$ cat src/rtl/mem_control_unit_if.sv
// Datapath-side bundle of the memory-instruction control sequencer:
// the IR and memory handshake it consumes and the strobes it drives.
interface mem_control_unit_if;
    logic [31:0] IR;
    logic        Mem_ready;
    logic        PCout;
    logic        Zlowout;
    logic        MDRout;
    logic        MARin;
    logic        Zin;
    logic        PCin;
    logic        MDRin;
    logic        IRin;
    logic        Yin;
    logic        IncPC;
    logic        Read;
    logic        ReadEn;
    logic        Write;
    logic        Gra;
    logic        Grb;
    logic        Rin;
    logic        Rout;
    logic        BAout;
    logic        Cout;
    logic        ADD;

    // Control unit side: drives strobes, observes IR and memory ready.
    modport master (
        input  IR, Mem_ready,
        output PCout, Zlowout, MDRout, MARin, Zin, PCin, MDRin, IRin, Yin,
               IncPC, Read, ReadEn, Write, Gra, Grb, Rin, Rout, BAout,
               Cout, ADD
    );

    // Datapath side: consumes strobes, supplies IR and memory ready.
    modport slave (
        output IR, Mem_ready,
        input  PCout, Zlowout, MDRout, MARin, Zin, PCin, MDRin, IRin, Yin,
               IncPC, Read, ReadEn, Write, Gra, Grb, Rin, Rout, BAout,
               Cout, ADD
    );
endinterface

$ cat src/rtl/mem_control_unit.sv
// Hardwired control sequencer for ld / ldi / st: fetch, effective-address
// formation and per-instruction tail, with memory-ready wait states and
// start / stop / halt handling.
module mem_control_unit (
    input  logic                 Clock,
    input  logic                 Clear,
    input  logic                 Start,
    input  logic                 Stop,
    output logic                 Run,
    output logic                 Illegal,
    output logic [15:0]          Instr_count,
    mem_control_unit_if.master   bus
);

    // T5-T7 are split per instruction; the split taken at the end of T4
    // is what captures the opcode, so later IR changes are ignored.
    typedef enum logic [3:0] {
        S_HALT,
        S_T0,
        S_T1,
        S_T2,
        S_T3,
        S_T4,
        S_T5_LD,
        S_T5_LDI,
        S_T5_ST,
        S_T6_LD,
        S_T6_ST,
        S_T7_LD,
        S_T7_ST
    } state_t;

    typedef struct packed {
        logic run;
        logic pcout;
        logic zlowout;
        logic mdrout;
        logic marin;
        logic zin;
        logic pcin;
        logic mdrin;
        logic irin;
        logic yin;
        logic incpc;
        logic read;
        logic readen;
        logic write;
        logic gra;
        logic grb;
        logic rin;
        logic rout;
        logic baout;
        logic cout;
        logic add;
    } strobes_t;

    localparam logic [4:0] OP_LD   = 5'b00000;
    localparam logic [4:0] OP_LDI  = 5'b00001;
    localparam logic [4:0] OP_ST   = 5'b00010;
    localparam logic [4:0] OP_HALT = 5'b11011;

    state_t      r_state;
    state_t      w_next_state;
    strobes_t    r_out;
    logic        r_illegal;
    logic [15:0] r_count;
    logic        w_retire;
    logic        w_bad_op;
    logic [4:0]  w_opcode;
    logic        w_unused_ir;

    assign w_opcode    = bus.IR[31:27];
    assign w_unused_ir = ^bus.IR[26:0];

    // Moore strobe pattern for each state.
    function automatic strobes_t f_decode(input state_t s);
        strobes_t o;
        o     = '0;
        o.run = (s != S_HALT);
        case (s)
            S_T0: begin
                o.pcout = 1'b1; o.marin = 1'b1; o.incpc = 1'b1; o.zin = 1'b1;
            end
            S_T1: begin
                o.zlowout = 1'b1; o.pcin = 1'b1; o.read = 1'b1;
                o.readen  = 1'b1; o.mdrin = 1'b1;
            end
            S_T2: begin
                o.mdrout = 1'b1; o.irin = 1'b1;
            end
            S_T3: begin
                o.grb = 1'b1; o.baout = 1'b1; o.yin = 1'b1;
            end
            S_T4: begin
                o.cout = 1'b1; o.add = 1'b1; o.zin = 1'b1;
            end
            S_T5_LD, S_T5_ST: begin
                o.zlowout = 1'b1; o.marin = 1'b1;
            end
            S_T5_LDI: begin
                o.zlowout = 1'b1; o.gra = 1'b1; o.rin = 1'b1;
            end
            S_T6_LD: begin
                o.read = 1'b1; o.readen = 1'b1; o.mdrin = 1'b1;
            end
            S_T6_ST: begin
                o.gra = 1'b1; o.rout = 1'b1; o.mdrin = 1'b1;
            end
            S_T7_LD: begin
                o.mdrout = 1'b1; o.gra = 1'b1; o.rin = 1'b1;
            end
            S_T7_ST: begin
                o.write = 1'b1;
            end
            default: ;
        endcase
        return o;
    endfunction

    // Next-state logic, plus retire and illegal-opcode events.
    always_comb begin
        w_next_state = r_state;
        w_retire     = 1'b0;
        w_bad_op     = 1'b0;
        case (r_state)
            S_HALT:   if (Start) w_next_state = S_T0;
            S_T0:     w_next_state = S_T1;
            S_T1:     if (bus.Mem_ready) w_next_state = S_T2;
            S_T2:     w_next_state = S_T3;
            S_T3: begin
                case (w_opcode)
                    OP_LD, OP_LDI, OP_ST: w_next_state = S_T4;
                    OP_HALT:              w_next_state = S_HALT;
                    default: begin
                        w_bad_op     = 1'b1;
                        w_next_state = Stop ? S_HALT : S_T0;
                    end
                endcase
            end
            S_T4: begin
                // Opcode legality was settled in T3; anything other than
                // ldi/st here completes as ld.
                case (w_opcode)
                    OP_LDI:  w_next_state = S_T5_LDI;
                    OP_ST:   w_next_state = S_T5_ST;
                    default: w_next_state = S_T5_LD;
                endcase
            end
            S_T5_LD:  w_next_state = S_T6_LD;
            S_T5_ST:  w_next_state = S_T6_ST;
            S_T6_LD:  if (bus.Mem_ready) w_next_state = S_T7_LD;
            S_T6_ST:  w_next_state = S_T7_ST;
            S_T5_LDI, S_T7_LD: begin
                w_retire     = 1'b1;
                w_next_state = Stop ? S_HALT : S_T0;
            end
            S_T7_ST: begin
                if (bus.Mem_ready) begin
                    w_retire     = 1'b1;
                    w_next_state = Stop ? S_HALT : S_T0;
                end
            end
            default:  w_next_state = S_HALT;
        endcase
    end

    // State register with strobes registered from the next-state decode.
    always_ff @(posedge Clock or negedge Clear) begin
        if (!Clear) begin
            r_state <= S_HALT;
            r_out   <= '0;
        end else begin
            r_state <= w_next_state;
            r_out   <= f_decode(w_next_state);
        end
    end

    // Retired-instruction counter and sticky illegal-opcode flag.
    always_ff @(posedge Clock or negedge Clear) begin
        if (!Clear) begin
            r_count   <= '0;
            r_illegal <= 1'b0;
        end else begin
            if (w_retire) r_count <= r_count + 16'd1;
            if (w_bad_op) r_illegal <= 1'b1;
        end
    end

    assign Run         = r_out.run;
    assign Illegal     = r_illegal;
    assign Instr_count = r_count;

    assign bus.PCout   = r_out.pcout;
    assign bus.Zlowout = r_out.zlowout;
    assign bus.MDRout  = r_out.mdrout;
    assign bus.MARin   = r_out.marin;
    assign bus.Zin     = r_out.zin;
    assign bus.PCin    = r_out.pcin;
    assign bus.MDRin   = r_out.mdrin;
    assign bus.IRin    = r_out.irin;
    assign bus.Yin     = r_out.yin;
    assign bus.IncPC   = r_out.incpc;
    assign bus.Read    = r_out.read;
    assign bus.ReadEn  = r_out.readen;
    assign bus.Write   = r_out.write;
    assign bus.Gra     = r_out.gra;
    assign bus.Grb     = r_out.grb;
    assign bus.Rin     = r_out.rin;
    assign bus.Rout    = r_out.rout;
    assign bus.BAout   = r_out.baout;
    assign bus.Cout    = r_out.cout;
    assign bus.ADD     = r_out.add;

endmodule

$ cat src/flat_wrapper.sv
// flat-port wrapper written by rule: the top's interface ports become plain ports
module mem_control_unit_flat 
  (Clock, Clear, Start, Stop, Run, Illegal, Instr_count, bus_IR, bus_Mem_ready, bus_PCout, bus_Zlowout, bus_MDRout, bus_MARin, bus_Zin, bus_PCin, bus_MDRin, bus_IRin, bus_Yin, bus_IncPC, bus_Read, bus_ReadEn, bus_Write, bus_Gra, bus_Grb, bus_Rin, bus_Rout, bus_BAout, bus_Cout, bus_ADD);
  mem_control_unit_if bus_i ();
  input  logic Clock;
  input  logic Clear;
  input  logic Start;
  input  logic Stop;
  output logic Run;
  output logic Illegal;
  output logic [15:0] Instr_count;
  input wire logic [$bits(bus_i.IR)-1:0] bus_IR;
  input wire logic [$bits(bus_i.Mem_ready)-1:0] bus_Mem_ready;
  output wire logic [$bits(bus_i.PCout)-1:0] bus_PCout;
  output wire logic [$bits(bus_i.Zlowout)-1:0] bus_Zlowout;
  output wire logic [$bits(bus_i.MDRout)-1:0] bus_MDRout;
  output wire logic [$bits(bus_i.MARin)-1:0] bus_MARin;
  output wire logic [$bits(bus_i.Zin)-1:0] bus_Zin;
  output wire logic [$bits(bus_i.PCin)-1:0] bus_PCin;
  output wire logic [$bits(bus_i.MDRin)-1:0] bus_MDRin;
  output wire logic [$bits(bus_i.IRin)-1:0] bus_IRin;
  output wire logic [$bits(bus_i.Yin)-1:0] bus_Yin;
  output wire logic [$bits(bus_i.IncPC)-1:0] bus_IncPC;
  output wire logic [$bits(bus_i.Read)-1:0] bus_Read;
  output wire logic [$bits(bus_i.ReadEn)-1:0] bus_ReadEn;
  output wire logic [$bits(bus_i.Write)-1:0] bus_Write;
  output wire logic [$bits(bus_i.Gra)-1:0] bus_Gra;
  output wire logic [$bits(bus_i.Grb)-1:0] bus_Grb;
  output wire logic [$bits(bus_i.Rin)-1:0] bus_Rin;
  output wire logic [$bits(bus_i.Rout)-1:0] bus_Rout;
  output wire logic [$bits(bus_i.BAout)-1:0] bus_BAout;
  output wire logic [$bits(bus_i.Cout)-1:0] bus_Cout;
  output wire logic [$bits(bus_i.ADD)-1:0] bus_ADD;
  assign bus_i.IR = bus_IR;
  assign bus_i.Mem_ready = bus_Mem_ready;
  assign bus_PCout = bus_i.PCout;
  assign bus_Zlowout = bus_i.Zlowout;
  assign bus_MDRout = bus_i.MDRout;
  assign bus_MARin = bus_i.MARin;
  assign bus_Zin = bus_i.Zin;
  assign bus_PCin = bus_i.PCin;
  assign bus_MDRin = bus_i.MDRin;
  assign bus_IRin = bus_i.IRin;
  assign bus_Yin = bus_i.Yin;
  assign bus_IncPC = bus_i.IncPC;
  assign bus_Read = bus_i.Read;
  assign bus_ReadEn = bus_i.ReadEn;
  assign bus_Write = bus_i.Write;
  assign bus_Gra = bus_i.Gra;
  assign bus_Grb = bus_i.Grb;
  assign bus_Rin = bus_i.Rin;
  assign bus_Rout = bus_i.Rout;
  assign bus_BAout = bus_i.BAout;
  assign bus_Cout = bus_i.Cout;
  assign bus_ADD = bus_i.ADD;
  mem_control_unit u_core (.Clock(Clock), .Clear(Clear), .Start(Start), .Stop(Stop), .Run(Run), .Illegal(Illegal), .Instr_count(Instr_count), .bus(bus_i));
endmodule
$ cat config.mk
export PLATFORM = asap7
export DESIGN_NAME = mem_control_unit_flat
export DESIGN_NICKNAME = d
export VERILOG_FILES = /design/src/rtl/mem_control_unit_if.sv /design/src/rtl/mem_control_unit.sv /design/src/flat_wrapper.sv
export SDC_FILE = /design/constraint.sdc
export NUM_CORES = 1
export LEC_CHECK = 0
export BUFFER_PORTS_ARGS = -buffer_cell BUFx2_ASAP7_75t_R
export CORE_ASPECT_RATIO = 0.5
export CORE_MARGIN = 2.5
export CORE_UTILIZATION = 30
export CORNER = BC
export DETAILED_ROUTE_END_ITERATION = 16
export HOLD_SLACK_MARGIN = 6.0
export PLACE_DENSITY = 0.58
export SLEW_MARGIN = 20
export SYNTH_ARGS = -nofsm -noshare
export SYNTH_HDL_FRONTEND = slang
export SYNTH_SLANG_ARGS = --single-unit
$ cat constraint.sdc
# times in ps, capacitances in fF
create_clock -name Clock -period 280 [get_ports Clock]
set_clock_uncertainty 15 [all_clocks]
set_input_delay 42 -clock Clock [delete_from_list [all_inputs] [get_ports Clock]]
set_output_delay 42 -clock Clock [all_outputs]
set_load 3 [all_outputs]
=== After elaboration in Yosys (flattened, before gate mapping) ===
Cells that the tools add are included.

* Flip-flop bits (word level): 39
* Input bits: 37
* Output and inout bits: 38

* $add $sub $neg: 1
* Eq/ne operators: 27
* Multiplexer cells: 27
* Reductions and logical operators: 14

{| class="wikitable"
|+ Operators with widths
! kind !! count
|-
| 4-bit one-hot mux with 12 select lines || 1
|-
| 4-bit equality test (second input constant) || 10
|-
| 4-bit by 3-bit equality test with 1-bit output (second input constant) || 8
|-
| 1-bit two-way mux || 17
|-
| 16-bit by 1-bit adder with 16-bit output (second input constant) || 1
|-
| 4-bit by 2-bit equality test with 1-bit output (second input constant) || 4
|-
| 4-bit two-way mux || 4
|-
| 4-bit one-hot mux with 2 select lines || 2
|-
| 3-bit OR reduction || 4
|-
| 2-bit OR reduction || 5
|-
| 4-bit by 1-bit equality test with 1-bit output (second input constant) || 2
|-
| 4-bit OR reduction || 2
|-
| 5-bit by 1-bit equality test with 1-bit output (second input constant) || 1
|-
| 5-bit by 2-bit equality test with 1-bit output (second input constant) || 1
|-
| 5-bit equality test (second input constant) || 1
|-
| 5-bit logical NOT || 1
|-
| 4-bit logical NOT || 1
|-
| 2-bit two-way mux || 2
|-
| 4-bit nonzero test || 1
|-
| 1-bit one-hot mux with 2 select lines || 1
|}

=== Longest topological paths before layout ===
Gate-level depths: netlist of run 1.

* Depth after elaboration: 7
* Depth in mapped cells: 8

=== Worst setup path after synthesis of run 1 ===
No wires, ideal clock.

* Path kind: flip-flop to flip-flop
* Start point: register u_core.r_state[0]
* End point: register u_core.r_count[15], in the netlist u_core.Instr_count[15]
* Library setup time: 15.4 ps
* Data arrival time: 212.9 ps
* Required time: 249.6 ps
* Setup slack: 36.7 ps
* Cell stages (with the launch flop): 8
* Path buffers: 1
* Period minus slack after synthesis: 243.3 ps
* Cell sequence: DFFASRHQNx1 > INVx2 > OR5x1 > AO211x2 > OR4x1 > BUFx6f > OR5x1 > XNOR2x1

* Cells in the longest elaborated chain, start to end: 3

{| class="wikitable"
|+ Ends and longest elaborated chain
! what !! line !! RTL
|-
| from (decl) || mem_control_unit.sv:62 || <nowiki>state_t r_state;</nowiki>
|-
| from (signal assigned) || mem_control_unit.sv:173 || <nowiki>r_state <= w_next_state;</nowiki>
|-
| 4-bit by 3-bit equality test with 1-bit output or 4-bit equality test (tied branches) || mem_control_unit.sv:125 || <nowiki>case (r_state)</nowiki>
|-
| 2-bit OR reduction || mem_control_unit.sv:125 ||
|-
| 1-bit one-hot mux with 2 select lines (*) || mem_control_unit.sv:125 ||
|-
| to (signal assigned) || mem_control_unit.sv:184 || <nowiki>if (w_retire) r_count <= r_count + 16'd1;</nowiki>
|-
| to (decl) || mem_control_unit.sv:66 || <nowiki>logic [15:0] r_count;</nowiki>
|}

Mark *: on every way between the ends. The rest lies on a longest branch, timed or not.
A chain may end at the register's enable or synchronous reset.

=== Worst setup path in the final report of run 1 ===
* Start point: register u_core.r_state[2]
* End point: register u_core.r_count[15], in the netlist u_core.Instr_count[15]

The elaborated chain is that of the path after synthesis.

==> results of run 1 <==
==> Yosys cell counts, types with 2 or more instances <==
| cell type | number | share of area [%] |
|---|---|---|
| INVx1_ASAP7_75t_R | 40 | 6.1 |
| DFFASRHQNx1_ASAP7_75t_R | 37 | 49 |
| AND2x2_ASAP7_75t_R | 12 | 3.7 |
| XNOR2x2_ASAP7_75t_R | 10 | 5.6 |
| NOR2x1_ASAP7_75t_R | 8 | 2.4 |
| BUFx2_ASAP7_75t_R | 7 | 1.8 |
| OR4x1_ASAP7_75t_R | 7 | 2.5 |
| AND3x1_ASAP7_75t_R | 6 | 1.8 |
| OR3x1_ASAP7_75t_R | 6 | 1.8 |
| OA211x2_ASAP7_75t_R | 5 | 2.0 |
| NAND2x1_ASAP7_75t_R | 4 | 1.2 |
| NOR3x1_ASAP7_75t_R | 4 | 2.2 |
| OAI21x1_ASAP7_75t_R | 4 | 1.6 |
| OR2x2_ASAP7_75t_R | 4 | 1.2 |
| AO21x1_ASAP7_75t_R | 3 | 0.91 |
| BUFx3_ASAP7_75t_R | 3 | 0.91 |
| OA21x2_ASAP7_75t_R | 3 | 1.1 |
| OR5x1_ASAP7_75t_R | 3 | 1.2 |
| XNOR2x1_ASAP7_75t_R | 3 | 1.8 |
| AND4x2_ASAP7_75t_R | 2 | 0.81 |
| AO211x2_ASAP7_75t_R | 2 | 1.6 |
| AO32x1_ASAP7_75t_R | 2 | 0.81 |
| BUFx6f_ASAP7_75t_R | 2 | 1.0 |
| INVx2_ASAP7_75t_R | 2 | 0.41 |
| OR3x4_ASAP7_75t_R | 2 | 0.91 |
==> logic make-up (layout without fill, tap and decap cells) <==
kind of cell              Yosys count  count (layout)  share of synthesized area, %
and+or+nand+nor                    64              64                          23.0
xor gates and xnor gates           14              14                          7.97
AOI/OAI and AO/OA                  22              22                          9.54
DFF                                37              37                          48.8
buffers and inverters              55             103                          10.6
other                               1              37                         0.152
==> metrics by stage <==
| step | total power, W | hold slack (ps) |
|---|---|---|
| after floorplan | 0.000640 | 10.1 |
| after global placement | 0.000720 | 22.6 |
| after detailed placement | 0.000723 | 22.6 |
| after CTS | 0.000850 | 8.14 |
| after global routing | 0.000877 | 12.8 |
| final | 0.000841 | 11.3 |
==> final cells by class <==
class | instances | area, um2 | share of cell area, %
Clock buffer | 6 | 0.744 | 2.10
Timing Repair Buffer | 54 | 4.01 | 11.3
Inverter | 43 | 1.97 | 5.56
Multi-Input combinational cell | 100 | 11.6 | 32.9
Sequential cell | 37 | 14.0 | 39.6
Tap cell | 48 | 1.40 | 3.95
Tie cell | 37 | 1.62 | 4.57
==> per-layer routing <==
metal / global-route usage (%) / vias up / wire (um)
M7: 0 / - / 0
M1: - / 740 / -
M5: 1.69 / 0 / 46
M3: 6.56 / 79 / 282
M4: 1.08 / 41 / 33
M6: 0 / 0 / 0
M2: 6.19 / 1017 / 216
==> report_power, final <==
group          switching, W  total (W)  leakage [nW]  internal (W)
Combinational      0.000216   0.000416          13.8      0.000201
Clock             0.0000616   0.000128         0.609     0.0000669
Sequential        0.0000505   0.000296          4.21      0.000246
Total              0.000328   0.000841          18.6      0.000513
==> worst max-delay path, delay by kind of cell (launching register included) <==
family           cells  cell delay [ps]
AND/OR/NAND/NOR      3              134
flip-flops           1               67
AO/OA/AOI/OAI        1               21
XOR/XNOR             1               10
==> path summary, 6_finish.rpt <==
check | from | to | cells after the start
worst max-delay path | u_core.r_state[2] | u_core.Instr_count[15] | 5
worst min-delay path | Clear | u_core.Illegal | 2
worst max register to register | u_core.r_state[2] | u_core.Instr_count[15] | 5
worst min register to register | u_core.Illegal | u_core.Illegal | 1
max in group asynchronous | Clear | u_core.r_state[0] | 2
min in group Clock | bus_Mem_ready | u_core.bus.MDRout | 3
==> repair_timing <==
action                                  CTS  global route
endpoints found under the setup margin    0             0
endpoints found under the hold margin     2             4
hold buffers                              1             1
==> metrics.yaml, run 1 <==
status: "completed"
fin_setup_tns_ps: 0
clk_path_buf_depth: 2
crit_fanout: 10
cts_inserted_buffers: 5
antenna_cells: 0
fp.dieArea_um2: 225
fill_cells: 445
finalWorstPathRequiredPeriod_ps: 263
grt_start_max_net_pins: 38
cpPeakStageDelay_ps: 67
worst_path_most_repeated_cell: "OR5x1_ASAP7_75t_R"
worst-slew-pin-transition_ps: 135
wl_um: 578
globalRouteTotalUtil_pct: 3.19
largest_reg_flops: 16
first_pass_grt_wire_length_um: 904
route.detailed.wl_per_inst_um: 1.78
synth.cell_area_um2: 28.7
drtPass1Iterations: 3
drive_above_1_share_pct: 38.6
crit_arrival_ps: 276
holdCritPathClass: "input pin to asynchronous set/reset pin"
register_clock_pin_slew_on_the_reported_worst_setup_and_hold_paths_ps: 15
final_nets: 315
max-vdd-ir-drop_v: 0.00379
synth.lib_cells_used.distinct: 37
maxcap_viol_count: 0
clkSinkCount: 37
grt_overflow_total: 0
area_growth_pct: 23.2
drt_first_iter_violations: 67
final_design_area_no_fill_um2: 35.4
commonest_cells_after_routing_fill_and_taps_aside: "BUFx2_ASAP7_75t_R, INVx1_ASAP7_75t_R, DFFASRHQNx1_ASAP7_75t_R, TIEHIx1_ASAP7_75t_R, AND2x2_ASAP7_75t_R"
design.portCount: 75
yosys_most_used_dff: "DFFASRHQNx1_ASAP7_75t_R"
yosysWarningCount: 1
path_class: "flop to flop"
final_cells: 325
coreArea_um2: 89.2
timing.critical_path.slowest_stage_cell: "DFFASRHQNx1_ASAP7_75t_R"
setup.worst_path.start_class: "flop"
detailroute.via_count: 1877
max_clock_freq_mhz: 3800
finalMaxSlewViolations: 0
initial_core_util_pct: 32.2
clockRootBuffer: "BUFx4_ASAP7_75t_R"
syn_area_per_cell_um2: 0.149
drt-vias-per-instance: 5.78
layout_commonest_cell: "BUFx2_ASAP7_75t_R"
slew_headroom_pct: 57.8
layout_setup_ws_ps: 16.8
final_core_util_pct: 39.7
worst_skew_pair.late_latency_ps: 41
critPathCaptureType: "flop"
cts_tree: "built"
critPathRequiredTime_ps: 292
cp_cell_sequence: "OR5x1 -> AO211x2 -> OR4x1 -> OR5x1 -> XNOR2x1"
powerDensity_nw_per_um2: 23800
proportion_of_register_bits_with_asynchronous_set_or_reset_after_synthesis_pct: 100
post_synthesis_instance_total: 193
rsz0062_at_grt: "false"
number_of_design_rule_violations_left_after_detail_routing: 0
floorplan.die.width_um: 18.8
dpl.hpwl_um: 478
first_global_vias: 1785
post_cts_resize_count: 0
die_height_um: 11.9
place_area_um2: 34.5
timing.final.crit_share_pct: 94.0
pre_cts_ws_ps: 18.3
gp_congestion: 0.524
io_buffers: 47
rows: 24
post_cts.repair.setup_buffers: 0
synth-seq-area-share_pct: 48.8
r2r_slack_ps: 17
setup_violations: 0
ant_nets: 0
clock_tree.htree_level_count: 2
place_inst: 317
postSynthRegisterBits: 37
reported_leakage_power_nw: 18.6
hold_violations: 0
No activity file was read; power rests on OpenSTA's default activity.
==> run 2: changes to the inputs <==
Settings changed: CORE_MARGIN 2.5 to 3, GPL_TIMING_DRIVEN set to 0.
==> run 2 against run 1 <==
Compared with the run above: register-to-register slack gained 6 ps; maximum frequency grew 2.2%; critical path depth grew 2; die area grew 14%; setup slack gained 5.7 ps; clock-buffer cell count is the same; clock power is essentially flat; final cell count grew 1.8%; flip-flop and latch count is the same; first-iteration DRC count shrank 52%; worst hold slack lost 4.7 ps; critical path type unchanged.
==> metrics.yaml, run 2 (synthesis results as in run 1) <==
final_nets: 321
totalPowerFinal_w: 0.000860
crit_fanout: 8
holdCritPathClass: "input pin to asynchronous set/reset pin"
area.sequential_um2: 14.0
cts_tree: "built"
detailroute.wirelength.m3_um: 306
wl_um: 613
largest_reg_flops: 16
clockRootBuffer: "BUFx4_ASAP7_75t_R"
detailroute.via_count: 1874
multi_input_area_um2: 11.6
grt_start_max_net_pins: 38
io_buffers: 47
fill_cells: 448
route.detailed.wl_per_inst_um: 1.85
critical_path_startpoint: "u_core.r_state[0]"
first_pass_grt_wire_length_um: 929
critPathRequiredTime_ps: 292
gp_congestion: 0.509
floorplan.die.width_um: 19.8
register_clock_pin_slew_on_the_reported_worst_setup_and_hold_paths_ps: 16
area_growth_pct: 25.1
drtPass1Iterations: 3
antenna_cells: 0
first_global_vias: 1826
worst-slew-pin-transition_ps: 119
reported_leakage_power_nw: 19.2
finalMaxSlewViolations: 0
max_clock_freq_mhz: 3880
worst_skew_pair.late_latency_ps: 41
number_of_design_rule_violations_left_after_detail_routing: 0
timing.critical_path.buf_inv: 2
status: "completed"
cp_cell_sequence: "INVx2 -> OR5x1 -> AO211x2 -> OR4x1 -> BUFx6f -> OR5x1 -> XNOR2x1"
crit_arrival_ps: 270
fin_setup_tns_ps: 0
timing.critical_path.slowest_stage_cell: "DFFASRHQNx1_ASAP7_75t_R"
drt_first_iter_violations: 32
rsz0062_at_grt: "false"
post_cts_resize_count: 0
cpPeakStageDelay_ps: 53
dpl.hpwl_um: 513
drt-vias-per-instance: 5.66
path_delay_family: "simple AND/OR/NAND/NOR gates"
cts_inserted_buffers: 5
finalWorstPathRequiredPeriod_ps: 257
ant_nets: 0
final_core_util_pct: 40.3
globalRouteTotalUtil_pct: 2.89
initial_core_util_pct: 32.2
die_height_um: 12.9
hold_violations: 0
worst_path_most_repeated_cell: "OR5x1_ASAP7_75t_R"
critPathCaptureType: "flop"
max-vdd-ir-drop_v: 0.00404
route.m4.wl_um: 51
fp.dieArea_um2: 256
grt_overflow_total: 0
maxcap_viol_count: 0
setup.worst_path.start_class: "flop"
commonest_cells_after_routing_fill_and_taps_aside: "BUFx2_ASAP7_75t_R, INVx1_ASAP7_75t_R, DFFASRHQNx1_ASAP7_75t_R, TIEHIx1_ASAP7_75t_R, AND2x2_ASAP7_75t_R"
design.portCount: 75
clkSinkCount: 37
m2Wirelength_um: 205
coreArea_um2: 89.2
timing.final.crit_share_pct: 91.9
setup_violations: 0
clk_path_buf_depth: 2
path_class: "flop to flop"
powerDensity_nw_per_um2: 23900
rows: 24
drive_above_1_share_pct: 39.9
crit-reg2reg-launch: "u_core.r_state[0]"
layout_commonest_cell: "BUFx2_ASAP7_75t_R"
clock_tree.htree_level_count: 2
slew_headroom_pct: 62.8
[run 2: changes by cell type in the layout (fill, tap and decap cells not counted)]
cell | before | now
BUFx3_ASAP7_75t_R | 5 | 3
BUFx6f_ASAP7_75t_R | 0 | 2
BUFx2_ASAP7_75t_R | 49 | 55
[run 2: power breakdown]
part | total [W] | internal [W] | switching [W]
Clock | 0.000130 | 0.0000669 | 0.0000635
Combinational | 0.000444 | 0.000214 | 0.000230
Sequential | 0.000286 | 0.000246 | 0.0000405
Total | 0.000860 | 0.000527 | 0.000333
[run 2: worst paths after layout]
kind                       slack, ps                     end  cells after the start
setup / recovery                  23  u_core.Instr_count[15]                      7
hold / removal                     7  u_core.Instr_count[12]                      1
setup reg to reg                  23  u_core.Instr_count[15]                      7
hold reg to reg                   23          u_core.Illegal                      1
max in group asynchronous        221      u_core.bus.Zlowout                      1
min in group Clock                13          u_core.Illegal                      4
[run 2: repair_timing]
action	in CTS	in global routing
setup buffers	0	0
endpoints found under the hold margin	2	0
hold buffers	1	0
[run 2: worst register-to-register path: stages (launching register included)]
cell,delay (ps)
DFFASRHQNx1_ASAP7_75t_R,53
INVx2_ASAP7_75t_R,13
OR5x1_ASAP7_75t_R,44
AO211x2_ASAP7_75t_R,26
OR4x1_ASAP7_75t_R,30
BUFx6f_ASAP7_75t_R,16
OR5x1_ASAP7_75t_R,37
XNOR2x1_ASAP7_75t_R,10
[run 2: area by class of cell]
cell class	count	share of cell area [%]
inverters	43	5.47
multi-input cells	100	32.4
tie cells	37	4.50
plain buffers	12	2.96
well taps	48	3.89
flip-flops and latches	37	39.0
repair buffers	48	9.73
clock buffers	6	2.07
[run 2: metal layers]
metal	vias up	share of wire, %	global-route usage, %
M1	751	-	-
M3	83	50	6.11
M2	1003	33	5.22
M7	-	0	0
M6	0	0	0
M5	0	8.2	1.53
M4	37	8.3	1.19
[run 2: metrics by stage]
step                      hold WS (ps)  instances  setup slack [ps]  area (um2)
after CTS                         8.29        331              22.6        36.0
after detailed placement          22.3        324              16.7        35.1
final                             6.62        331              22.5        36.0
after global routing              8.36        331              17.9        36.0
after global placement            22.7        324              18.2        35.1
after floorplan                   10.1        229              36.7        30.3
==> run 3: changes to the inputs <==
--- a/config.mk
+++ b/config.mk
@@ -9,3 +9,3 @@
 export CORE_ASPECT_RATIO = 0.5
-export CORE_MARGIN = 3
+export CORE_MARGIN = 0.75
 export CORE_UTILIZATION = 30
@@ -15,3 +15,2 @@
 export HOLD_SLACK_MARGIN = 6.0
-export PLACE_DENSITY = 0.58
 export SLEW_MARGIN = 20
--- a/constraint.sdc
+++ b/constraint.sdc
@@ -5,2 +5,2 @@
 set_output_delay 42 -clock Clock [all_outputs]
-set_load 3 [all_outputs]
+set_load 1 [all_outputs]
==> run 3 against run 2 <==
Compared with the run above: sequential share of layout area is 0.22 points lower; flip-flop and latch count stayed put; register-to-register slack hardly changed; power is 3.2% lower; setup slack better by 0.63 ps; sequential power hardly changed; routed wire length is 17% lower; worst hold slack worse by 2.1 ps; critical path type unchanged; critical endpoint unchanged; highest routed layer unchanged.
==> metrics.yaml, run 3 (synthesis results as in run 1) <==
timing.final.crit_share_pct: 91.7
max-vdd-ir-drop_v: 0.00336
crit_fanout: 8
layout_commonest_cell: "BUFx2_ASAP7_75t_R"
cp_cell_sequence: "INVx2 -> OR5x1 -> AO211x2 -> OR4x1 -> BUFx6f -> OR5x1 -> XNOR2x1"
globalRouteTotalUtil_pct: 5.17
wl_um: 508
first_pass_grt_wire_length_um: 842
critPathRequiredTime_ps: 294
first_global_vias: 1913
rsz0062_at_grt: "false"
clockRootBuffer: "BUFx4_ASAP7_75t_R"
max_clock_freq_mhz: 3890
m2Wirelength_um: 192
worst_skew_pair.late_latency_ps: 42
worst_path_most_repeated_cell: "OR5x1_ASAP7_75t_R"
dpl.hpwl_um: 394
maxcap_viol_count: 0
fin_setup_tns_ps: 0
cts_inserted_buffers: 5
powerDensity_nw_per_um2: 23000
route.m4.wl_um: 28
io_buffers: 47
post_cts.repair.setup_buffers: 0
grt_overflow_total: 0
place_area_um2: 35.2
detailroute.wirelength.m3_um: 249
post_cts_resize_count: 0
final_nets: 321
r2r_slack_ps: 23
antenna_cells: 0
rows: 25
gp_congestion: 0.540
largest_reg_flops: 16
initial_core_util_pct: 30.8
ant_nets: 0
path_class: "flop to flop"
clk_path_buf_depth: 2
number_of_design_rule_violations_left_after_detail_routing: 0
design.portCount: 75
detailroute.via_count: 1915
drive_above_1_share_pct: 40.4
holdCritPathClass: "input pin to asynchronous set/reset pin"
fp.dieArea_um2: 129
register_clock_pin_slew_on_the_reported_worst_setup_and_hold_paths_ps: 18
finalMaxSlewViolations: 0
worst-slew-pin-transition_ps: 123
number_of_hold_repair_buffers_added_at_the_cts_stage: 1
area_growth_pct: 25.8
drt_first_iter_violations: 25
setup.worst_path.start_class: "flop"
cpPeakStageDelay_ps: 53
clkSinkCount: 37
reported_leakage_power_nw: 19.3
highest_layer: "M5"
setup_violations: 0
final_design_area_no_fill_um2: 36.2
floorplan.die.width_um: 15.3
crit_arrival_ps: 271
commonest_cells_after_routing_fill_and_taps_aside: "BUFx2_ASAP7_75t_R, INVx1_ASAP7_75t_R, DFFASRHQNx1_ASAP7_75t_R, TIEHIx1_ASAP7_75t_R, AND2x2_ASAP7_75t_R"
critPathCaptureType: "flop"
route.detailed.wl_per_inst_um: 1.52
status: "completed"
die_height_um: 8.42
finalWorstPathRequiredPeriod_ps: 257
timing.critical_path.slowest_stage_cell: "DFFASRHQNx1_ASAP7_75t_R"
grt_start_max_net_pins: 38
drt-vias-per-instance: 5.72
cts_tree: "built"
drtPass1Iterations: 4
clock_tree.htree_level_count: 2
slew_headroom_pct: 61.5
coreArea_um2: 93.3
hold_violations: 0
[run 3: changes by cell type in the layout (fill, tap and decap cells not counted)]
cell               delta
INVx3_ASAP7_75t_R     +2
[run 3: layout make-up]
cell class | instances | area, um2
Multi-Input combinational cell | 100 | 11.6
Fill cell | 471 | 57.2
Inverter | 43 | 1.97
Sequential cell | 37 | 14.0
Clock buffer | 6 | 0.744
Tap cell | 50 | 1.46
Timing Repair Buffer | 48 | 3.50
Tie cell | 37 | 1.62
Buffer | 12 | 1.06
Clock inverter | 2 | 0.146
[run 3: final timing paths]
kind / cells past startpoint / end / from
max in group asynchronous: 1 / u_core.Instr_count[12] / Clear
min in group Clock: 3 / u_core.bus.MDRout / bus_Mem_ready
setup / recovery: 7 / u_core.Instr_count[15] / u_core.r_state[0]
hold / removal: 1 / u_core.Illegal / Clear
setup reg to reg: 7 / u_core.Instr_count[15] / u_core.r_state[0]
hold reg to reg: 1 / u_core.Illegal / u_core.Illegal
[run 3: stage by stage]
stage,total power (W),cells,utilization (%),setup WS [ps],hold WS [ps]
after floorplan,0.000603,229,-,36.9,10.1
after detailed placement,0.000697,326,37.7,17.2,22.8
after global placement,0.000693,326,37.7,18.2,21.9
final,0.000833,335,38.8,23.2,4.50
after global routing,0.000866,335,38.8,15.2,6.86
after CTS,0.000838,335,38.8,22.4,6.52
[run 3: power breakdown]
| group | internal [W] | total, W | leakage [nW] | switching (W) |
|---|---|---|---|---|
| clock network | 0.0000706 | 0.000142 | 0.707 | 0.0000716 |
| registers | 0.000245 | 0.000286 | 4.21 | 0.0000409 |
| logic | 0.000213 | 0.000405 | 14.3 | 0.000192 |
| total | 0.000528 | 0.000833 | 19.3 | 0.000305 |
[run 3: routing by layer]
metal | track usage, % | vias to the layer above
M4 | 1.68 | 42
M5 | 2.46 | 0
M3 | 10.8 | 101
M6 | 0 | 0
M2 | 10.3 | 1019
M7 | 0 | -
M1 | - | 753
[run 3: worst max-delay path, delay by kind of cell (launching register included)]
kind                      cells  cell delay (ps)
and+or+nand+nor               3              108
DFF                           1               53
buffers and inverters         2               29
AOI/OAI and AO/OA             1               25
xor gates and xnor gates      1               10
